Note: the PDK is modified. The flow below ran on ASAP7 with modified .lib files, in which the cells' delays, pin capacitances and power were randomly rescaled. The results are therefore not those of the original ASAP7. The other PDK files (.lef, .gds, wire RC) are unchanged.

### src/rtl/bf_loader_pkg.sv
// Shared definitions for the brainhack program loader: FSM states,
// 3-bit core opcodes, abort codes and the source terminator byte.
package bf_loader_pkg;

  typedef enum logic [2:0] {
    S_IDLE  = 3'd0,
    S_LOAD  = 3'd1,
    S_FILL  = 3'd2,
    S_DONE  = 3'd3,
    S_ERROR = 3'd4
  } state_t;

  localparam logic [2:0] OP_NOP        = 3'b000;
  localparam logic [2:0] OP_TAPE_INC   = 3'b010;
  localparam logic [2:0] OP_TAPE_DEC   = 3'b011;
  localparam logic [2:0] OP_PTR_INC    = 3'b100;
  localparam logic [2:0] OP_PTR_DEC    = 3'b101;
  localparam logic [2:0] OP_LOOP_OPEN  = 3'b110;
  localparam logic [2:0] OP_LOOP_CLOSE = 3'b111;

  localparam logic [2:0] ERR_NONE            = 3'd0;
  localparam logic [2:0] ERR_UNMATCHED_CLOSE = 3'd1;
  localparam logic [2:0] ERR_UNMATCHED_OPEN  = 3'd2;
  localparam logic [2:0] ERR_DEPTH_OVF       = 3'd3;
  localparam logic [2:0] ERR_TOO_LONG        = 3'd4;

  localparam logic [7:0] CH_END = 8'h00;

endpackage

### src/rtl/bf_loader_if.sv
// Source byte stream into the loader, one ASCII byte per handshake.
interface bf_loader_if;
  // A byte transfers on a cycle where i_char_valid && o_char_ready; the
  // source holds i_char stable while valid is high and ready is low.
  logic       i_char_valid;
  logic [7:0] i_char;
  logic       o_char_ready;

  modport master (output i_char_valid, output i_char, input o_char_ready);
  modport slave  (input i_char_valid, input i_char, output o_char_ready);
endinterface

### src/rtl/bf_loader_char_decode.sv
// Combinational classifier: maps one source byte to its core opcode and
// flags whether it is a command, a loop bracket or the terminator.
module bf_loader_char_decode
  import bf_loader_pkg::*;
(
  input  logic [7:0] i_char,
  output logic       o_is_cmd,
  output logic       o_is_end,
  output logic       o_is_open,
  output logic       o_is_close,
  output logic [2:0] o_opcode
);

  always_comb begin
    o_is_cmd   = 1'b1;
    o_is_end   = 1'b0;
    o_is_open  = 1'b0;
    o_is_close = 1'b0;
    o_opcode   = OP_NOP;
    case (i_char)
      8'h2B: o_opcode = OP_TAPE_INC;
      8'h2D: o_opcode = OP_TAPE_DEC;
      8'h3E: o_opcode = OP_PTR_INC;
      8'h3C: o_opcode = OP_PTR_DEC;
      8'h5B: begin o_opcode = OP_LOOP_OPEN;  o_is_open  = 1'b1; end
      8'h5D: begin o_opcode = OP_LOOP_CLOSE; o_is_close = 1'b1; end
      CH_END: begin o_is_cmd = 1'b0; o_is_end = 1'b1; end
      default: o_is_cmd = 1'b0;
    endcase
  end

endmodule

### src/rtl/bf_loader.sv
// Brainfuck program loader: encodes source bytes into opcodes, writes them
// to program memory and checks bracket nesting. BF_LOADER_CLEAR_EN builds the
// FILL state that NOP-clears memory past the end of the program.
module bf_loader
  import bf_loader_pkg::*;
#(
  parameter int PRGMEM_ADDR_WIDTH = 8,
  parameter int STACK_ADDR_WIDTH  = 4,
  parameter int INSTR_WIDTH       = 3
) (
  input  logic                         i_clock,
  input  logic                         i_reset,
  input  logic                         i_start,
  bf_loader_if.slave                   char_if,
  output logic                         o_prgmem_in,
  output logic [PRGMEM_ADDR_WIDTH-1:0] o_prgmem_addr,
  output logic [INSTR_WIDTH-1:0]       o_prgmem_data,
  output logic                         o_busy,
  output logic                         o_done,
  output logic                         o_error,
  output logic [2:0]                   o_error_code,
  output logic [PRGMEM_ADDR_WIDTH:0]   o_length,
  output state_t                       o_dbg_state
);

  localparam int AW = PRGMEM_ADDR_WIDTH;
  localparam int SW = STACK_ADDR_WIDTH;
  localparam logic [AW:0]   FULL_LEN  = {1'b1, {AW{1'b0}}};
  localparam logic [AW:0]   LEN_ONE   = {{AW{1'b0}}, 1'b1};
  localparam logic [AW-1:0] ADDR_ONE  = {{(AW-1){1'b0}}, 1'b1};
  localparam logic [SW:0]   MAX_DEPTH = {1'b1, {SW{1'b0}}};
  localparam logic [SW:0]   DEPTH_ONE = {{SW{1'b0}}, 1'b1};

  state_t                 r_state, w_state_next;
  logic                   r_prgmem_in, w_prgmem_in_next;
  logic [AW-1:0]          r_prgmem_addr, w_prgmem_addr_next;
  logic [INSTR_WIDTH-1:0] r_prgmem_data, w_prgmem_data_next;
  logic [AW-1:0]          r_addr, w_addr_next;
  logic [AW:0]            r_length, w_length_next;
  logic [SW:0]            r_depth, w_depth_next;
  logic                   r_done, w_done_next;
  logic                   r_error, w_error_next;
  logic [2:0]             r_error_code, w_error_code_next;

  logic       w_ready, w_accept;
  logic       w_is_cmd, w_is_end, w_is_open, w_is_close;
  logic [2:0] w_opcode;

  bf_loader_char_decode u_decode (
    .i_char     (char_if.i_char),
    .o_is_cmd   (w_is_cmd),
    .o_is_end   (w_is_end),
    .o_is_open  (w_is_open),
    .o_is_close (w_is_close),
    .o_opcode   (w_opcode)
  );

  assign w_ready              = (r_state == S_LOAD);
  assign w_accept             = char_if.i_char_valid && w_ready;
  assign char_if.o_char_ready = w_ready;

  always_ff @(posedge i_clock) begin
    if (i_reset) begin
      r_state       <= S_IDLE;
      r_prgmem_in   <= 1'b0;
      r_prgmem_addr <= '0;
      r_prgmem_data <= '0;
      r_addr        <= '0;
      r_length      <= '0;
      r_depth       <= '0;
      r_done        <= 1'b0;
      r_error       <= 1'b0;
      r_error_code  <= ERR_NONE;
    end else begin
      r_state       <= w_state_next;
      r_prgmem_in   <= w_prgmem_in_next;
      r_prgmem_addr <= w_prgmem_addr_next;
      r_prgmem_data <= w_prgmem_data_next;
      r_addr        <= w_addr_next;
      r_length      <= w_length_next;
      r_depth       <= w_depth_next;
      r_done        <= w_done_next;
      r_error       <= w_error_next;
      r_error_code  <= w_error_code_next;
    end
  end

  always_comb begin
    w_state_next       = r_state;
    w_prgmem_in_next   = 1'b0;
    w_prgmem_addr_next = r_prgmem_addr;
    w_prgmem_data_next = r_prgmem_data;
    w_addr_next        = r_addr;
    w_length_next      = r_length;
    w_depth_next       = r_depth;
    w_done_next        = r_done;
    w_error_next       = r_error;
    w_error_code_next  = r_error_code;
    case (r_state)
      S_IDLE, S_DONE, S_ERROR: begin
        if (i_start) begin
          w_state_next      = S_LOAD;
          w_addr_next       = '0;
          w_length_next     = '0;
          w_depth_next      = '0;
          w_done_next       = 1'b0;
          w_error_next      = 1'b0;
          w_error_code_next = ERR_NONE;
        end
      end
      S_LOAD: begin
        if (w_accept && w_is_cmd) begin
          // Abort checks are ordered so a full memory wins over bracket faults.
          if (r_length == FULL_LEN) begin
            w_state_next      = S_ERROR;
            w_error_next      = 1'b1;
            w_error_code_next = ERR_TOO_LONG;
          end else if (w_is_open && r_depth == MAX_DEPTH) begin
            w_state_next      = S_ERROR;
            w_error_next      = 1'b1;
            w_error_code_next = ERR_DEPTH_OVF;
          end else if (w_is_close && r_depth == '0) begin
            w_state_next      = S_ERROR;
            w_error_next      = 1'b1;
            w_error_code_next = ERR_UNMATCHED_CLOSE;
          end else begin
            w_prgmem_in_next   = 1'b1;
            w_prgmem_addr_next = r_addr;
            w_prgmem_data_next = INSTR_WIDTH'(w_opcode);
            w_addr_next        = r_addr + ADDR_ONE;
            w_length_next      = r_length + LEN_ONE;
            if (w_is_open)       w_depth_next = r_depth + DEPTH_ONE;
            else if (w_is_close) w_depth_next = r_depth - DEPTH_ONE;
          end
        end else if (w_accept && w_is_end) begin
          if (r_depth != '0) begin
            w_state_next      = S_ERROR;
            w_error_next      = 1'b1;
            w_error_code_next = ERR_UNMATCHED_OPEN;
          end else begin
`ifdef BF_LOADER_CLEAR_EN
            if (r_length == FULL_LEN) begin
              w_state_next = S_DONE;
              w_done_next  = 1'b1;
            end else begin
              // The first NOP is issued with the terminator so fill k lands at T+1+k.
              w_state_next       = S_FILL;
              w_prgmem_in_next   = 1'b1;
              w_prgmem_addr_next = r_addr;
              w_prgmem_data_next = INSTR_WIDTH'(OP_NOP);
              w_addr_next        = r_addr + ADDR_ONE;
            end
`else
            w_state_next = S_DONE;
            w_done_next  = 1'b1;
`endif
          end
        end
      end
`ifdef BF_LOADER_CLEAR_EN
      S_FILL: begin
        // The address wrapping to zero means the top word was just written.
        if (r_addr == '0) begin
          w_state_next = S_DONE;
          w_done_next  = 1'b1;
        end else begin
          w_prgmem_in_next   = 1'b1;
          w_prgmem_addr_next = r_addr;
          w_prgmem_data_next = INSTR_WIDTH'(OP_NOP);
          w_addr_next        = r_addr + ADDR_ONE;
        end
      end
`endif
      default: w_state_next = S_IDLE;
    endcase
  end

  assign o_prgmem_in   = r_prgmem_in;
  assign o_prgmem_addr = r_prgmem_addr;
  assign o_prgmem_data = r_prgmem_data;
  assign o_busy        = (r_state == S_LOAD) || (r_state == S_FILL);
  assign o_done        = r_done;
  assign o_error       = r_error;
  assign o_error_code  = r_error_code;
  assign o_length      = r_length;
  assign o_dbg_state   = r_state;

endmodule
### src/flat_wrapper.sv
// flat-port wrapper written by rule: the top's interface ports become plain ports
module bf_loader_flat import bf_loader_pkg::*;
#(
  parameter int PRGMEM_ADDR_WIDTH = 8,
  parameter int STACK_ADDR_WIDTH  = 4,
  parameter int INSTR_WIDTH       = 3
)
  (i_clock, i_reset, i_start, o_prgmem_in, o_prgmem_addr, o_prgmem_data, o_busy, o_done, o_error, o_error_code, o_length, o_dbg_state, char_if_i_char_valid, char_if_i_char, char_if_o_char_ready);
  bf_loader_if char_if_i ();
  input  logic i_clock;
  input  logic i_reset;
  input  logic i_start;
  output logic o_prgmem_in;
  output logic [PRGMEM_ADDR_WIDTH-1:0] o_prgmem_addr;
  output logic [INSTR_WIDTH-1:0] o_prgmem_data;
  output logic o_busy;
  output logic o_done;
  output logic o_error;
  output logic [2:0] o_error_code;
  output logic [PRGMEM_ADDR_WIDTH:0] o_length;
  output state_t o_dbg_state;
  input wire logic [$bits(char_if_i.i_char_valid)-1:0] char_if_i_char_valid;
  input wire logic [$bits(char_if_i.i_char)-1:0] char_if_i_char;
  output wire logic [$bits(char_if_i.o_char_ready)-1:0] char_if_o_char_ready;
  assign char_if_i.i_char_valid = char_if_i_char_valid;
  assign char_if_i.i_char = char_if_i_char;
  assign char_if_o_char_ready = char_if_i.o_char_ready;
  bf_loader #(.PRGMEM_ADDR_WIDTH(PRGMEM_ADDR_WIDTH), .STACK_ADDR_WIDTH(STACK_ADDR_WIDTH), .INSTR_WIDTH(INSTR_WIDTH)) u_core (.i_clock(i_clock), .i_reset(i_reset), .i_start(i_start), .char_if(char_if_i), .o_prgmem_in(o_prgmem_in), .o_prgmem_addr(o_prgmem_addr), .o_prgmem_data(o_prgmem_data), .o_busy(o_busy), .o_done(o_done), .o_error(o_error), .o_error_code(o_error_code), .o_length(o_length), .o_dbg_state(o_dbg_state));
endmodule
### config.mk
export PLATFORM = asap7
export DESIGN_NAME = bf_loader_flat
export DESIGN_NICKNAME = d
export VERILOG_FILES = /design/src/rtl/bf_loader_pkg.sv /design/src/rtl/bf_loader_if.sv /design/src/rtl/bf_loader_char_decode.sv /design/src/rtl/bf_loader.sv /design/src/flat_wrapper.sv
export SDC_FILE = /design/constraint.sdc
export NUM_CORES = 1
export LEC_CHECK = 0
export ABC_AREA = 1
export BC_NLDM_LIB_FILES = /design/modified/asap7sc7p5t_AO_RVT_FF_nldm_211120.lib /design/modified/asap7sc7p5t_INVBUF_RVT_FF_nldm_220122.lib /design/modified/asap7sc7p5t_OA_RVT_FF_nldm_211120.lib /design/modified/asap7sc7p5t_SIMPLE_RVT_FF_nldm_211120.lib /design/modified/asap7sc7p5t_SEQ_RVT_FF_nldm_220123.lib
export BUFFER_PORTS_ARGS = -buffer_cell BUFx2_ASAP7_75t_R
export CORE_ASPECT_RATIO = 1.2
export CORE_MARGIN = 1
export CORE_UTILIZATION = 45
export CORNER = BC
export CTS_BUF_LIST = BUFx16f_ASAP7_75t_R
export DETAILED_ROUTE_END_ITERATION = 16
export GPL_ROUTABILITY_DRIVEN = 1
export PLACE_DENSITY_LB_ADDON = 0.2
export SLEW_MARGIN = 20
export SYNTH_ARGS = -nofsm -noshare
export SYNTH_HDL_FRONTEND = slang
export SYNTH_SLANG_ARGS = --single-unit
export TNS_END_PERCENT = 50
### constraint.sdc
# times in ps, capacitances in fF
create_clock -name i_clock -period 380 [get_ports i_clock]
set_clock_uncertainty 5 [all_clocks]
set_input_delay 76 -clock i_clock [delete_from_list [all_inputs] [get_ports i_clock]]
set_output_delay 76 -clock i_clock [all_outputs]
set_load 0.5 [all_outputs]
### asap7_excerpts/config.mk
# Excerpt of asap7/config.mk
# A value set with ?= is a default, which the design's own settings replace.
export DONT_USE_CELLS          = *x1p*_ASAP7* *xp*_ASAP7*
export DONT_USE_CELLS          += SDF* ICG*
export MIN_ROUTING_LAYER       ?= M2
export MIN_CLK_ROUTING_LAYER   ?= M4
export MAX_ROUTING_LAYER       ?= M7
### asap7_excerpts/tech.lef
# Excerpt of asap7/lef/asap7_tech_1x_201209.lef
LAYER M2
  TYPE ROUTING ;
  DIRECTION HORIZONTAL ;
  WIDTH 0.018 ;
  PITCH 0.045 0.036 ;
END M2
LAYER M3
  TYPE ROUTING ;
  DIRECTION VERTICAL ;
  PITCH 0.036 ;
  WIDTH 0.018 ;
END M3
LAYER M4
  TYPE ROUTING ;
  DIRECTION HORIZONTAL ;
  PITCH 0.048 ;
  WIDTH 0.024 ;
END M4
LAYER M5
  TYPE ROUTING ;
  DIRECTION VERTICAL ;
  PITCH 0.048 ;
  WIDTH 0.024 ;
END M5
LAYER M6
  TYPE ROUTING ;
  DIRECTION HORIZONTAL ;
  PITCH 0.064 ;
  WIDTH 0.032 ;
END M6
LAYER M7
  TYPE ROUTING ;
  DIRECTION VERTICAL ;
  PITCH 0.064 ;
  WIDTH 0.032 ;
  TYPE ROUTING ;
  DIRECTION VERTICAL ;
END M7
# Excerpt of asap7/lef/asap7sc7p5t_28_R_1x_220121a.lef
SITE asap7sc7p5t
  CLASS CORE ;
  SIZE 0.054 BY 0.270 ;
END asap7sc7p5t
### asap7_excerpts/setRC.tcl
# Excerpt of asap7/setRC.tcl
# Resistance in kohm and capacitance in fF, per um of wire. Final timing uses extracted values instead.
set_layer_rc -layer M2 -resistance 4.62311E-02 -capacitance 1.84542E-01
set_layer_rc -layer M3 -resistance 3.63251E-02 -capacitance 1.53955E-01
set_layer_rc -layer M4 -resistance 2.03083E-02 -capacitance 1.89434E-01
set_layer_rc -layer M5 -resistance 1.93005E-02 -capacitance 1.71593E-01
set_layer_rc -layer M6 -resistance 1.18619E-02 -capacitance 1.76146E-01
set_layer_rc -layer M7 -resistance 1.25311E-02 -capacitance 1.47030E-01
set_wire_rc -signal -resistance 3.23151E-02 -capacitance 1.73323E-01
set_wire_rc -clock -resistance 5.13971E-02 -capacitance 1.44549E-01
### asap7_excerpts/modified/cells.lib
/* modified .lib (not the original values) */
/* Excerpt of the modified library that the flow read. It holds, for a selection of cell families,
   the type with the most instances after synthesis of run 1. It also covers part of the worst setup
   path after layout of run 1. Delay tables are given for some arcs of that path, cut to the rows
   and columns near its slews and loads. Of an arc's conditions, only those that set its delay on
   the path are kept. Further tables are examples, with their first few index points only. All files
   have the units and conditions of the first. Other cells, attributes and tables are omitted. */
/* /design/modified/asap7sc7p5t_AO_RVT_FF_nldm_211120.lib (modified) */
library (asap7sc7p5t_AO_RVT_FF_nldm_211120) {
  delay_model : table_lookup;
  capacitive_load_unit (1,ff);
  leakage_power_unit : "1pW";
  time_unit : "1ps";
  voltage_unit : "1V";
  nom_voltage : 0.77;
  lu_table_template (delay_template_7x7_x1) {
    variable_1 : input_net_transition;
    variable_2 : total_output_net_capacitance;
  }
  cell (AOI21x1_ASAP7_75t_R) {
    area : 0.11664;
    leakage_power () {
      value : 46.0518;
    }
    pin (Y) {
      direction : output;
      function : "(!A1 * !B) + (!A2 * !B)";
      timing () {
        related_pin : "A1";
        timing_sense : negative_unate;
        timing_type : combinational;
        cell_rise (delay_template_7x7_x1) {
          index_1 ("5, 10, 20");
          index_2 ("0.36, 0.72, 1.44");
          values ( \
            "10.4442, 12.2576, 15.7128", \
            "12.0896, 14.1056, 17.6206", \
            "14.3407, 16.662, 20.8063" \
          );
        }
      }
    }
    pin (A1) {
      direction : input;
      capacitance : 1.10341;
    }
    pin (A2) {
      direction : input;
      capacitance : 0.969895;
    }
    pin (B) {
      direction : input;
      capacitance : 1.10504;
    }
  }
}
/* /design/modified/asap7sc7p5t_INVBUF_RVT_FF_nldm_220122.lib (modified) */
library (asap7sc7p5t_INVBUF_RVT_FF_nldm_211120) {
  lu_table_template (delay_template_7x7_x1) {
    variable_1 : input_net_transition;
    variable_2 : total_output_net_capacitance;
  }
  cell (BUFx2_ASAP7_75t_R) {
    area : 0.0729;
    leakage_power () {
      value : 66.1037;
    }
    pin (Y) {
      direction : output;
      function : "A";
      timing () {
        related_pin : "A";
        timing_sense : positive_unate;
        timing_type : combinational;
        cell_fall (delay_template_7x7_x1) {
          index_1 ("5, 10");
          index_2 ("1.44, 2.88, 5.76");
          values ( \
            "18.0834, 21.0674, 26.2184", \
            "20.2946, 23.2809, 28.3923" \
          );
        }
      }
    }
    pin (A) {
      direction : input;
      capacitance : 0.623205;
    }
  }
  cell (INVx1_ASAP7_75t_R) {
    area : 0.04374;
    leakage_power () {
      value : 22.5052;
    }
    pin (Y) {
      direction : output;
      function : "!A";
    }
    pin (A) {
      direction : input;
      capacitance : 0.875156;
    }
  }
  cell (INVx2_ASAP7_75t_R) {
    area : 0.05832;
    pin (Y) {
      direction : output;
      function : "!A";
      timing () {
        related_pin : "A";
        timing_sense : negative_unate;
        timing_type : combinational;
        cell_rise (delay_template_7x7_x1) {
          index_1 ("10, 20");
          index_2 ("1.44, 2.88");
          values ( \
            "10.9228, 14.8409", \
            "14.3706, 19.5974" \
          );
        }
      }
    }
    pin (A) {
      direction : input;
      capacitance : 1.69018;
    }
  }
}
/* /design/modified/asap7sc7p5t_OA_RVT_FF_nldm_211120.lib (modified) */
library (asap7sc7p5t_OA_RVT_FF_nldm_211120) {
  lu_table_template (delay_template_7x7_x1) {
    variable_1 : input_net_transition;
    variable_2 : total_output_net_capacitance;
  }
  cell (OAI21x1_ASAP7_75t_R) {
    area : 0.11664;
    leakage_power () {
      value : 89.7431;
    }
    pin (Y) {
      direction : output;
      function : "(!A1 * !A2) + (!B)";
      timing () {
        related_pin : "A1";
        timing_sense : negative_unate;
        timing_type : combinational;
        cell_rise (delay_template_7x7_x1) {
          index_1 ("5, 10, 20");
          index_2 ("0.72, 1.44");
          values ( \
            "12.961, 16.2181", \
            "15.5202, 18.7262", \
            "19.7912, 23.7567" \
          );
        }
      }
    }
    pin (A1) {
      direction : input;
      capacitance : 1.35074;
    }
    pin (A2) {
      direction : input;
      capacitance : 1.17602;
    }
    pin (B) {
      direction : input;
      capacitance : 1.50299;
    }
  }
}
/* /design/modified/asap7sc7p5t_SIMPLE_RVT_FF_nldm_211120.lib (modified) */
library (asap7sc7p5t_SIMPLE_RVT_FF_nldm_250407) {
  lu_table_template (delay_template_7x7) {
    variable_1 : input_net_transition;
    variable_2 : total_output_net_capacitance;
  }
  power_lut_template (power_template_7x7) {
    variable_1 : input_transition_time;
    variable_2 : total_output_net_capacitance;
  }
  cell (AND2x2_ASAP7_75t_R) {
    area : 0.08748;
    cell_leakage_power : 101.442;
    leakage_power () {
      value : 101.442;
    }
    pin (Y) {
      direction : output;
      function : "(A * B)";
      timing () {
        related_pin : "B";
        timing_sense : positive_unate;
        timing_type : combinational;
        cell_fall (delay_template_7x7) {
          index_1 ("10, 20");
          index_2 ("1.44, 2.88");
          values ( \
            "23.0458, 26.3661", \
            "27.779, 31.0766" \
          );
        }
      }
    }
    pin (A) {
      direction : input;
      capacitance : 0.62208;
    }
    pin (B) {
      direction : input;
      capacitance : 0.634712;
    }
  }
  cell (FAx1_ASAP7_75t_R) {
    area : 0.20412;
    cell_leakage_power : 132.341;
    leakage_power () {
      value : 132.341;
    }
    pin (CON) {
      direction : output;
      function : "(!A * !B) + (!A * !CI) + (!B * !CI)";
      timing () {
        related_pin : "CI";
        timing_sense : negative_unate;
        timing_type : combinational;
        when : "(!A * B)";
        cell_rise (delay_template_7x7) {
          index_1 ("5, 10, 20");
          index_2 ("0.72, 1.44, 2.88");
          values ( \
            "23.0419, 29.6805, 42.6272", \
            "25.4793, 32.1608, 45.2006", \
            "30.749, 37.4006, 50.4539" \
          );
        }
      }
    }
    pin (SN) {
      direction : output;
      function : "(A * B * !CI) + (A * !B * CI) + (!A * B * CI) + (!A * !B * !CI)";
    }
    pin (A) {
      direction : input;
      capacitance : 2.14544;
    }
    pin (B) {
      direction : input;
      capacitance : 2.35408;
    }
    pin (CI) {
      direction : input;
      capacitance : 1.73385;
    }
  }
  cell (NAND2x1_ASAP7_75t_R) {
    area : 0.08748;
    cell_leakage_power : 53.3066;
    leakage_power () {
      value : 53.3066;
    }
    pin (Y) {
      direction : output;
      function : "(!A) + (!B)";
      internal_power () {
        related_pin : "B";
        rise_power (power_template_7x7) {
          index_1 ("5, 10, 20");
          index_2 ("0.72, 1.44");
          values ( \
            "0.31856, 0.348289", \
            "0.290546, 0.316339", \
            "0.280642, 0.296072" \
          );
        }
      }
    }
    pin (A) {
      direction : input;
      capacitance : 1.11135;
    }
    pin (B) {
      direction : input;
      capacitance : 1.11297;
    }
  }
  cell (NAND3x1_ASAP7_75t_R) {
    area : 0.16038;
    pin (Y) {
      direction : output;
      function : "(!A) + (!B) + (!C)";
      timing () {
        related_pin : "C";
        timing_sense : negative_unate;
        timing_type : combinational;
        cell_fall (delay_template_7x7) {
          index_1 ("10, 20, 40, 80");
          index_2 ("1.44, 2.88");
          values ( \
            "9.3278, 12.2681", \
            "10.452, 13.6209", \
            "11.8646, 15.3857", \
            "13.1344, 17.4737" \
          );
        }
      }
    }
    pin (A) {
      direction : input;
      capacitance : 1.4633;
    }
    pin (B) {
      direction : input;
      capacitance : 1.42342;
    }
    pin (C) {
      direction : input;
      capacitance : 1.37341;
    }
  }
  cell (NOR2x1_ASAP7_75t_R) {
    area : 0.08748;
    cell_leakage_power : 29.3587;
    leakage_power () {
      value : 29.3587;
    }
    pin (Y) {
      direction : output;
      function : "(!A * !B)";
      timing () {
        related_pin : "B";
        timing_sense : negative_unate;
        timing_type : combinational;
        cell_rise (delay_template_7x7) {
          index_1 ("5, 10, 20");
          index_2 ("0.72, 1.44, 2.88");
          values ( \
            "6.80927, 9.04633, 13.3609", \
            "8.37985, 10.7503, 15.1001", \
            "10.3954, 13.5688, 18.66" \
          );
        }
      }
      internal_power () {
        related_pin : "B";
        rise_power (power_template_7x7) {
          index_1 ("5, 10");
          index_2 ("0.72, 1.44");
          values ( \
            "0.722643, 0.739344", \
            "0.704076, 0.717925" \
          );
        }
      }
    }
    pin (A) {
      direction : input;
      capacitance : 1.35091;
    }
    pin (B) {
      direction : input;
      capacitance : 1.3692;
    }
  }
  cell (OR2x2_ASAP7_75t_R) {
    area : 0.08748;
    cell_leakage_power : 98.2551;
    leakage_power () {
      value : 98.2551;
    }
    pin (Y) {
      direction : output;
      function : "(A) + (B)";
      timing () {
        related_pin : "A";
        timing_sense : positive_unate;
        timing_type : combinational;
        cell_rise (delay_template_7x7) {
          index_1 ("5, 10");
          index_2 ("1.44, 2.88, 5.76");
          values ( \
            "22.7111, 26.456, 33.0578", \
            "25.1926, 28.9278, 35.5419" \
          );
        }
      }
    }
    pin (A) {
      direction : input;
      capacitance : 0.488001;
    }
    pin (B) {
      direction : input;
      capacitance : 0.486236;
    }
  }
  cell (XOR2x2_ASAP7_75t_R) {
    area : 0.16038;
    cell_leakage_power : 96.2092;
    leakage_power () {
      value : 96.2092;
    }
    pin (Y) {
      direction : output;
      function : "(A * !B) + (!A * B)";
      timing () {
        related_pin : "A";
        timing_sense : non_unate;
        timing_type : combinational;
        cell_rise (delay_template_7x7) {
          index_1 ("10, 20");
          index_2 ("1.44, 2.88, 5.76");
          values ( \
            "39.19, 43.3207, 50.3397", \
            "43.2609, 47.395, 54.4184" \
          );
        }
      }
    }
    pin (A) {
      direction : input;
      capacitance : 1.00578;
    }
    pin (B) {
      direction : input;
      capacitance : 1.09256;
    }
  }
}
/* /design/modified/asap7sc7p5t_SEQ_RVT_FF_nldm_220123.lib (modified) */
library (asap7sc7p5t_SEQ_RVT_FF_nldm_220123) {
  lu_table_template (delay_template_7x7) {
    variable_1 : input_net_transition;
    variable_2 : total_output_net_capacitance;
  }
  power_lut_template (passive_power_template_7x1) {
    variable_1 : input_transition_time;
  }
  cell (DFFHQNx1_ASAP7_75t_R) {
    area : 0.2916;
    leakage_power () {
      value : 185.359;
    }
    pin (QN) {
      direction : output;
      function : "IQN";
      timing () {
        related_pin : "CLK";
        timing_sense : non_unate;
        timing_type : rising_edge;
        cell_rise (delay_template_7x7) {
          index_1 ("5, 10, 20");
          index_2 ("0.72, 1.44, 2.88");
          values ( \
            "46.5818, 51.179, 58.6954", \
            "48.7524, 53.2946, 60.8196", \
            "52.2905, 56.8905, 64.4056" \
          );
        }
      }
    }
    pin (CLK) {
      direction : input;
      capacitance : 0.600311;
      internal_power () {
        when : "(!D * !QN)";
        fall_power (passive_power_template_7x1) {
          index_1 ("5, 10, 20");
          values ( \
            "1.36498, 1.35397, 1.34416" \
          );
        }
      }
    }
    pin (D) {
      direction : input;
      capacitance : 0.714552;
    }
    ff (IQN,IQNN) {
      clocked_on : "CLK";
      next_state : "!D";
    }
  }
}
Results with the modified .lib:
The excerpt's cells in the synthesized netlist of run 1
Cells by type: NAND2x1 (count 80, area of all instances 6.998 sq um); NOR2x1 (count 57, area of all instances 4.986 sq um); INVx1 (count 53, area of all instances 2.318 sq um); DFFHQNx1 (count 42, area of all instances 12.247 sq um); NAND3x1 (count 34, area of all instances 5.453 sq um); AOI21x1 (count 24, area of all instances 2.799 sq um); AND2x2 (count 13, area of all instances 1.137 sq um); XOR2x2 (count 6, area of all instances 0.962 sq um); BUFx2 (count 6, area of all instances 0.437 sq um); INVx2 (count 5, area of all instances 0.292 sq um); OAI21x1 (count 4, area of all instances 0.467 sq um); FAx1 (count 1, area of all instances 0.204 sq um); OR2x2 (count 1, area of all instances 0.087 sq um); other types (13) (count 39, area of all instances 5.336 sq um); all cells (count 365, area of all instances 43.725 sq um).

Cell delays on the worst setup path of the routed design of run 1
Loads are pin plus wire capacitance. Wire resistance can move a delay away from a plain table lookup.

Path type: input to register. Input arrival: 76.0 ps.

Arc by arc: BUFx2 (timing arc A to Y, edge in and out fall to fall, wire delay to the input 0.0 ps, input slew 0.1 ps, load 2.51 fF, arc delay 18.1 ps, arrival at the output 94.1 ps); INVx2 (timing arc A to Y, edge in and out fall to rise, wire delay to the input 0.2 ps, input slew 13.1 ps, load 2.00 fF, arc delay 13.6 ps, arrival at the output 107.9 ps); NAND2x1 (timing arc B to Y, edge in and out rise to fall, wire delay to the input 0.1 ps, input slew 16.5 ps, load 1.36 fF, arc delay 9.2 ps, arrival at the output 117.2 ps); NOR2x1 (timing arc A to Y, edge in and out fall to rise, wire delay to the input 0.0 ps, input slew 11.7 ps, load 4.04 fF, arc delay 19.4 ps, arrival at the output 136.7 ps); NAND2x2 (timing arc B to Y, edge in and out rise to fall, wire delay to the input 0.4 ps, input slew 31.5 ps, load 2.04 fF, arc delay 9.9 ps, arrival at the output 147.0 ps); NAND2x1 (timing arc A to Y, edge in and out fall to rise, wire delay to the input 0.2 ps, input slew 13.0 ps, load 3.59 fF, arc delay 18.5 ps, arrival at the output 165.7 ps); NAND3x1 (timing arc C to Y, edge in and out rise to fall, wire delay to the input 0.2 ps, input slew 28.8 ps, load 1.73 fF, arc delay 11.7 ps, arrival at the output 177.6 ps); AND2x2 (timing arc B to Y, edge in and out fall to fall, wire delay to the input 0.1 ps, input slew 19.8 ps, load 1.77 fF, arc delay 28.4 ps, arrival at the output 206.1 ps); FAx1 (timing arc CI to CON, edge in and out fall to rise, wire delay to the input 0.1 ps, input slew 12.5 ps, load 1.14 fF, arc delay 30.7 ps, arrival at the output 236.9 ps); XNOR2x2 (timing arc A to Y, edge in and out rise to fall, wire delay to the input 0.1 ps, input slew 60.3 ps, load 1.09 fF, arc delay 52.0 ps, arrival at the output 289.0 ps); XOR2x2 (timing arc A to Y, edge in and out fall to rise, wire delay to the input 0.1 ps, input slew 13.5 ps, load 1.16 fF, arc delay 39.8 ps, arrival at the output 328.8 ps); NAND2x1 (timing arc B to Y, edge in and out rise to fall, wire delay to the input 0.1 ps, input slew 12.7 ps, load 1.50 fF, arc delay 8.8 ps, arrival at the output 337.7 ps); NAND3x1 (timing arc A to Y, edge in and out fall to rise, wire delay to the input 0.1 ps, input slew 13.5 ps, load 1.23 fF, arc delay 11.4 ps, arrival at the output 349.2 ps); NAND2x1 (timing arc B to Y, edge in and out rise to fall, wire delay to the input 0.1 ps, input slew 20.7 ps, load 1.46 fF, arc delay 10.3 ps, arrival at the output 359.6 ps); NOR2x1 (timing arc B to Y, edge in and out fall to rise, wire delay to the input 0.1 ps, input slew 13.9 ps, load 0.75 fF, arc delay 9.3 ps, arrival at the output 369.0 ps).

Arrival: 369.0 ps. Data required time: 407.0 ps. Slack: 38.0 ps.

Results with the modified .lib:
==> impl_metrics.toml, run 1 <==
[routing]
wl_m4_um = 44
top_layer_used = "M5"
firstDrtPassIters = 3
drtAntennaViolNets = 0
drt-wirelength-per-cell_um = 1.411
drc = 0
vias = 2827
m3_length_um = 348
drt_wl_total_um = 711
wl_m2_um = 294
drt-initial-drc-count = 34
via_per_inst = 5.609

[min_path]
hold_start = "u_core.o_error_code[2]"
hold_end = "u_core.o_error_code[2]"
min_path_type = "register to register"
hold_depth = 3

[synthesis]
syn_avg_cell_area_um2 = 0.1198
synth_nets = 378
synth.distinct_cells = 26
yosysWarnings = 1
synth_top_area_cell = "DFFHQNx1"
syn-instance-count = 365
ys_ff_latch = 42
synthTopCellsByArea = "DFFHQNx1 (28%), NAND2x1 (16%), NAND3x1 (12%)"
yosysSeqAreaShare = 0.2801
syn-cell-area_um2 = 43.73
netlist.area_leader.share = 0.2801

[cts]
post-cts-setup-buffers = 0
cts_root_buffer = "BUFx16f"
path_clk_slew_ps = 13
cts_resized = 0
holdBufCountCts = 0
clock_sinks = 42
cts_max_path_buffers = 2
insertion_delay_ps = 45
cts_buffers = 5
tritoncts = "built"
htreeDepth = 2

[power]
leakage_nw = 28.50
vdd_drop_max_mv = 5.704
totalPowerFinal_mw = 1.160
cellPowerDensity_nw_per_um2 = 22040
power_frac_clock = 0.263
p_int_mw = 0.8306
combPwrFrac = 0.397
pwr-share-seq = 0.341
p_switching_mw = 0.3295
switching_share = 0.2840

[placement]
dpl_cell_area_um2 = 50.61
port-buffer-count = 42
dp_cells = 496
gp_congestion = 0.5163
dp_slack_ps = -14.18
dpl.hpwl_um = 571.3

[critical_path]
worst-setup-path-type = "input port to register"
arrival_ps = 369
rrSetupSlack_ps = 47
reg2reg_depth = 11
crit_required_ps = 407
critPathLaunchType = "input port"
worst_r2r_startpoint = "u_core.r_depth[1]"
r2r_end = "u_core.r_depth[3]"
cp-end-kind = "register"
critical_path_peak_fanout = 4

[die]
rows = 39
core_um2 = 94.39
initial_utilization = 0.4632
fp.dieH_um = 12.80
pin_count = 43
die_w_um = 11.00
die_area_um2 = 140.8

[final_layout]
fillCellCount = 546
antenna_cells = 0
stdcell_area_um2 = 52.63
nets = 438
layout-drive-gt1-share = 0.2723
fin_util = 0.5576
area_growth_pct = 20.37
final_cells = 504

[run]
drv_cap = 0

[global_route]
track_usage = 0.06562
grt_pass1_vias = 2870
grt_pass1_wl_mm = 1.237
grt_overflow_total = 0
grt_max_degree = 26

[sta]
fin_hold_ws_ps = 58.02
hold_violations = 0
setup_viol = 0
max_slew_margin = 0.7166
tightestPinTransition_ps = 90.70
period_share = 0.9001
finalWorstSetupSlack_ps = 37.97
rsz0062_at_grt = "false"
finalSetupTns_ps = 0
report.final.slew_viol_count = 0
fmax_mhz = 2924
post-route-min-period_ps = 342.0

[run_status]
status = "finished clean"
## power by group through the flow
stage	registers (mW)	clock network, mW	logic, mW
2_1_floorplan	0.404	0	0.391
3_3_place_gp	0.406	0	0.460
3_5_place_dp	0.406	0	0.462
4_1_cts	0.395	0.307	0.464
5_1_grt	0.396	0.311	0.480
6_report	0.395	0.305	0.460
## critical path, stage by stage
cell and delay, ps:
BUFx2 18, INVx2 14, NAND2x1 9, NOR2x1 19, NAND2x2 10, NAND2x1 19, NAND3x1 12, AND2x2 28
FAx1 31, XNOR2x2 52, XOR2x2 40, NAND2x1 9, NAND3x1 11, NAND2x1 10, NOR2x1 9
## cells by family (layout without fill, tap and decap cells)
family / Yosys count / count (layout) / share of synthesized area
DFF: 42 / 42 / 0.2801
AOI/OAI and AO/OA: 43 / 43 / 0.1290
buffers and inverters: 71 / 132 / 0.08636
and+or+nand+nor: 200 / 200 / 0.4705
adders and majority gates: 1 / 1 / 0.004668
xor gates and xnor gates: 8 / 8 / 0.02934
## layer usage
metal  up-vias  GRT usage
M2        1483     0.1433
M3          79     0.1364
M5           0    0.01824
M4          29    0.02074
M6           0          0
M7           -          0
M1        1236          -
## cells in the mapped netlist
master	count
BUFx2	6
OAI21x1	4
NOR3x1	1
BUFx3	4
BUFx6f	2
AND3x1	4
AND2x2	13
OR3x1	1
INVx2	5
INVx1	53
AND2x4	1
INVx4	1
AO21x1	2
AOI21x1	24
FAx1	1
NOR2x2	3
DFFHQNx1	42
XNOR2x2	2
OR2x2	1
XOR2x2	6
OA21x2	1
NAND2x2	5
NAND2x1	80
NOR2x1	57
NAND3x1	34
AOI211x1	12
## layout make-up
class / instances / area (µm²) / share of cell area
multi-input cells: 252 / 27.88 / 0.5296
flip-flops and latches: 42 / 12.25 / 0.2327
repair buffers: 65 / 5.424 / 0.1030
inverters: 59 / 2.785 / 0.05291
well taps: 78 / 2.274 / 0.04321
clock buffers: 6 / 1.925 / 0.03657
clock inverters: 2 / 0.1021 / 0.001939
## worst max path at each step
stage | slack, ps | cells past startpoint | startpoint | to
6_report | 38 | 15 | char_if_i_char[2] | u_core.r_depth[3]
3_3_place_gp | -11 | 15 | char_if_i_char[2] | u_core.r_depth[3]
4_1_cts | 39 | 15 | char_if_i_char[2] | u_core.r_depth[3]
3_5_place_dp | -14 | 15 | char_if_i_char[2] | u_core.r_depth[3]
5_1_grt | 27 | 15 | char_if_i_char[2] | u_core.r_depth[3]
2_1_floorplan | 0.7 | 14 | char_if_i_char[2] | u_core.r_depth[3]
## cells in the final DEF, fill, tap and decap left out, drive strengths merged
cell / netlist / final
AND2: 14 / 14
AND3: 4 / 4
AO21: 2 / 2
AOI21: 24 / 24
AOI211: 12 / 12
BUF: 12 / 71
DFFHQN: 42 / 42
FA: 1 / 1
INV: 59 / 61
NAND2: 85 / 85
NAND3: 34 / 34
NOR2: 60 / 60
NOR3: 1 / 1
OA21: 1 / 1
OAI21: 4 / 4
OR2: 1 / 1
OR3: 1 / 1
XNOR2: 2 / 2
XOR2: 6 / 6
## registers in the layout (all words and copies together) (netlist names)
name / flops
u_core.o_prgmem_data: 3
u_core.o_prgmem_addr: 8
u_core.o_dbg_state: 3
u_core.r_depth: 5
u_core.r_addr: 8
u_core.o_error: 1
u_core.o_prgmem_in: 1
u_core.o_done: 1
u_core.o_error_code: 3
u_core.o_length: 9
Power figures use the tool's default switching activity.
==> inputs of run 2 (changes only) <==
--- a/config.mk
+++ b/config.mk
@@ -8,7 +8,6 @@
 export ABC_AREA = 1
 export BC_NLDM_LIB_FILES = /design/modified/asap7sc7p5t_AO_RVT_FF_nldm_211120.lib /design/modified/asap7sc7p5t_INVBUF_RVT_FF_nldm_220122.lib /design/modified/asap7sc7p5t_OA_RVT_FF_nldm_211120.lib /design/modified/asap7sc7p5t_SIMPLE_RVT_FF_nldm_211120.lib /design/modified/asap7sc7p5t_SEQ_RVT_FF_nldm_220123.lib
 export BUFFER_PORTS_ARGS = -buffer_cell BUFx2_ASAP7_75t_R
-export CORE_ASPECT_RATIO = 1.2
 export CORE_MARGIN = 1
 export CORE_UTILIZATION = 45
 export CORNER = BC
Results with the modified .lib:
==> impl_metrics.toml, run 2 (same netlist as run 1, synthesis figures left out) <==
[routing]
drt_wl_total_um = 723
drtAntennaViolNets = 0
wl_m2_um = 312
via_per_inst = 5.718
m3_length_um = 333
wl_m4_um = 50
drt-initial-drc-count = 67
vias = 2859
firstDrtPassIters = 3
drt-wirelength-per-cell_um = 1.446
drc = 0

[critical_path]
rrSetupSlack_ps = 45
worst-setup-path-type = "input port to register"
critPathLaunchType = "input port"
worst_r2r_startpoint = "u_core.r_depth[2]"
arrival_ps = 372
crit_required_ps = 407
cp-end-kind = "register"
critical_path_peak_fanout = 4
startpoint = "char_if_i_char[5]"

[placement]
dp_slack_ps = -15.87
dpl.hpwl_um = 564.4
port-buffer-count = 42
dpl_cell_area_um2 = 50.49
gp_congestion = 0.5511

[final_layout]
layout-drive-gt1-share = 0.2780
antenna_cells = 0
final_cell_mix = "NAND2x1 (78), NOR2x1 (56), INVx1 (50)"
mostFrequentLayoutCell = "NAND2x1"
stdcell_area_um2 = 52.56
largest_reg_flops = 9
area_growth_pct = 20.21
nets = 440

[sta]
post-route-min-period_ps = 344.7
hold_violations = 0
tightestPinTransition_ps = 152.5
report.final.slew_viol_count = 0
rsz0062_at_grt = "false"
finalWorstSetupSlack_ps = 35.29
max_slew_margin = 0.5235
period_share = 0.9071
setup_viol = 0
fmax_mhz = 2901

[cts]
cts_max_path_buffers = 2
clock_sinks = 42
cts_root_buffer = "BUFx16f"
cts_buffers = 5
path_clk_slew_ps = 14
holdBufCountCts = 0
tritoncts = "built"
insertion_delay_ps = 46
cts_resized = 0
htreeDepth = 2
post-cts-setup-buffers = 0

[die]
pin_count = 43
rows = 36
core_um2 = 95.53
die_area_um2 = 140.6
fp.dieH_um = 11.86
initial_utilization = 0.4577
die_w_um = 11.86

[power]
p_int_mw = 0.8292
vdd_drop_max_mv = 7.952
cellPowerDensity_nw_per_um2 = 22140
pwr-share-seq = 0.339
power_frac_clock = 0.268
combPwrFrac = 0.393
switching_share = 0.2876
p_switching_mw = 0.3347
leakage_nw = 28.71

[min_path]
min_path_type = "register to register"
hold_start = "u_core.o_error_code[2]"

[global_route]
grt_pass1_vias = 2826
track_usage = 0.06699
grt_overflow_total = 0
grt_pass1_wl_mm = 1.225
grt_max_degree = 28

[run_status]
status = "finished clean"

[run]
drv_cap = 0
[run 2: cell types whose count changed in the layout (fill, tap and decap cells not counted), sizes merged]
cell  previous run  this run
BUF             71        73
[run 2: layer usage]
layer  track usage  share of wire  vias up
M1               -              -     1240
M2          0.1532           0.43     1499
M3          0.1303           0.46       89
M4         0.02065          0.069       31
M5         0.02349          0.037        0
M6               0              0        0
M7               0              0        -
[run 2: area by class of cell]
class | count | area, µm²
flip-flops and latches | 42 | 12.25
repair buffers | 67 | 5.482
clock inverters | 2 | 0.1458
fillers | 521 | 42.97
well taps | 72 | 2.100
multi-input cells | 252 | 27.88
inverters | 59 | 2.785
clock buffers | 6 | 1.925
[run 2: critical path, stage by stage]
cell	delay (ps)
BUFx2	23
INVx5	14
NAND2x2	9
NOR2x2	16
NAND2x2	9
NAND2x1	19
NAND3x1	11
AND2x2	28
FAx1	31
XNOR2x2	52
XOR2x2	40
NAND2x1	9
NAND3x1	13
NAND2x1	10
NOR2x1	10
[run 2: path summary, 6_finish.rpt]
kind                                                 to  cells past startpoint
worst min-delay path             u_core.o_error_code[2]                      3
worst max-delay path                  u_core.r_depth[3]                     15
worst min register to register   u_core.o_error_code[2]                      3
worst max register to register  u_core.o_prgmem_data[1]                     10
[run 2: power by group through the flow]
stage                     registers (mW)  logic (mW)  clock network [mW]
final                              0.394       0.458               0.312
after global routing               0.395       0.477               0.319
after CTS                          0.395       0.461               0.313
after detailed placement           0.406       0.458                   0
after global placement             0.406       0.458                   0
after floorplan                    0.404       0.391                   0
[run 2: stage by stage]
| step | util | power [mW] | cells | TNS (ps) | hold WS, ps |
|---|---|---|---|---|---|
| final | 0.5502 | 1.164 | 500 | 0 | 56.87 |
| after global routing | 0.5502 | 1.191 | 500 | 0 | 59.33 |
| after floorplan | - | 0.7947 | 365 | 0 | 54.75 |
| after global placement | 0.5285 | 0.8632 | 492 | -12.72 | 56.00 |
| after detailed placement | 0.5285 | 0.8640 | 492 | -15.87 | 56.75 |
| after CTS | 0.5502 | 1.169 | 500 | 0 | 57.31 |
==> inputs of run 3 (changes only) <==
--- a/config.mk
+++ b/config.mk
@@ -14,6 +14,7 @@
 export CTS_BUF_LIST = BUFx16f_ASAP7_75t_R
 export DETAILED_ROUTE_END_ITERATION = 16
 export GPL_ROUTABILITY_DRIVEN = 1
+export GPL_TIMING_DRIVEN = 0
 export PLACE_DENSITY_LB_ADDON = 0.2
 export SLEW_MARGIN = 20
 export SYNTH_ARGS = -nofsm -noshare
Results with the modified .lib:
==> impl_metrics.toml, run 3 (same netlist as run 1, synthesis figures left out) <==
[final_layout]
final_cells = 487
largest_reg_flops = 9
antenna_cells = 0
seq_area_um2 = 12.25
final_cell_mix = "NAND2x1 (77), NOR2x1 (56), INVx1 (50)"
nets = 427
layout-drive-gt1-share = 0.2578
fillCellCount = 555
area_growth_pct = 16.77
multi_input_area_um2 = 27.94
mostFrequentLayoutCell = "NAND2x1"

[run_status]
status = "finished clean"

[placement]
dp_slack_ps = -47.16
gp_congestion = 0.5397
dpl.hpwl_um = 591.7
dp_cells = 478
port-buffer-count = 41

[power]
cellPowerDensity_nw_per_um2 = 21920
vdd_drop_max_mv = 8.233
leakage_nw = 27.34

[sta]
tightestPinTransition_ps = 77.05
setup_viol = 0
fmax_mhz = 2727
max_slew_margin = 0.7592
finalSetupTns_ps = 0
report.final.slew_viol_count = 0
finalWorstSetupSlack_ps = 13.32
hold_violations = 0
post-route-min-period_ps = 366.7
period_share = 0.9649

[cts]
insertion_delay_ps = 46
cts_root_buffer = "BUFx16f"
htreeDepth = 2
path_clk_slew_ps = 13
tritoncts = "built"
cts_max_path_buffers = 2
clock_sinks = 42
cts_buffers = 5
holdBufCountCts = 0

[routing]
via_per_inst = 5.828
drt-initial-drc-count = 76
drc = 0
firstDrtPassIters = 4
vias = 2838
drtAntennaViolNets = 0
drt_wl_total_um = 746
drt-wirelength-per-cell_um = 1.532

[die]
initial_utilization = 0.4577
fp.dieH_um = 11.86
pin_count = 43
die_area_um2 = 140.6
die_w_um = 11.86
rows = 36
core_um2 = 95.53

[critical_path]
critPathLaunchType = "input port"
worst-setup-path-type = "input port to register"
arrival_ps = 394
critical_path_peak_fanout = 4
crit_required_ps = 408
cp-end-kind = "register"

[global_route]
grt_pass1_wl_mm = 1.246
grt_pass1_vias = 2806
grt_overflow_total = 0
grt_max_degree = 15
track_usage = 0.06935

[min_path]
min_path_type = "register to register"

[run]
drv_cap = 0
==> run 3: final cells by class <==
cell class	instances	share of cell area
well taps	72	0.04112
plain buffers	12	0.02113
clock buffers	5	0.03141
multi-input cells	252	0.5471
clock inverters	3	0.004569
repair buffers	42	0.06025
inverters	59	0.05454
flip-flops and latches	42	0.2399
==> run 3: per-stage QoR <==
step	cell area, µm²	hold WS, ps	power (mW)	utilization
after floorplan	43.99	54.75	0.7947	-
after global placement	49.08	56.06	0.8494	0.5137
after detailed placement	49.08	57.17	0.8504	0.5137
after CTS	50.91	57.79	1.123	0.5330
after global routing	51.06	60.26	1.146	0.5345
final	51.06	57.44	1.119	0.5345
==> run 3: final timing paths <==
path	start	end	slack, ps	cells after the start
min reg2reg	u_core.o_error_code[2]	u_core.o_error_code[2]	57	3
max	char_if_i_char[5]	u_core.r_depth[3]	13	15
max reg2reg	u_core.r_depth[1]	u_core.r_depth[3]	31	11
min	u_core.o_error_code[2]	u_core.o_error_code[2]	57	3
==> run 3: report_power, final <==
group	switching [mW]	total, mW	internal, mW
sequential	0.0213	0.395	0.373
combinational	0.231	0.446	0.215
clock	0.0829	0.279	0.196
==> run 3: repair_timing <==
action / in CTS / in global routing
resized for setup: 0 / 1
setup buffers: 0 / 1
setup endpoints to repair: 0 / 1
==> run 3: layer usage <==
metal	wire length, µm	vias up	share of wire	track usage
M6	0	0	0	0
M7	0	-	0	0
M3	354	98	0.47	0.1358
M5	26	0	0.035	0.02349
M1	-	1214	-	-
M4	50	30	0.067	0.02384
M2	314	1496	0.42	0.1561
==> run 3: critical path: stages <==
cell and delay [ps]:
BUFx2 24, INVx5 17, NAND2x2 9, NOR2x2 18
NAND2x2 14, NAND2x2 18, NAND3x1 17, AND2x2 34
FAx1 31, XNOR2x2 50, XOR2x2 40, NAND2x1 9
NAND3x1 13, NAND2x1 11, NOR2x1 10
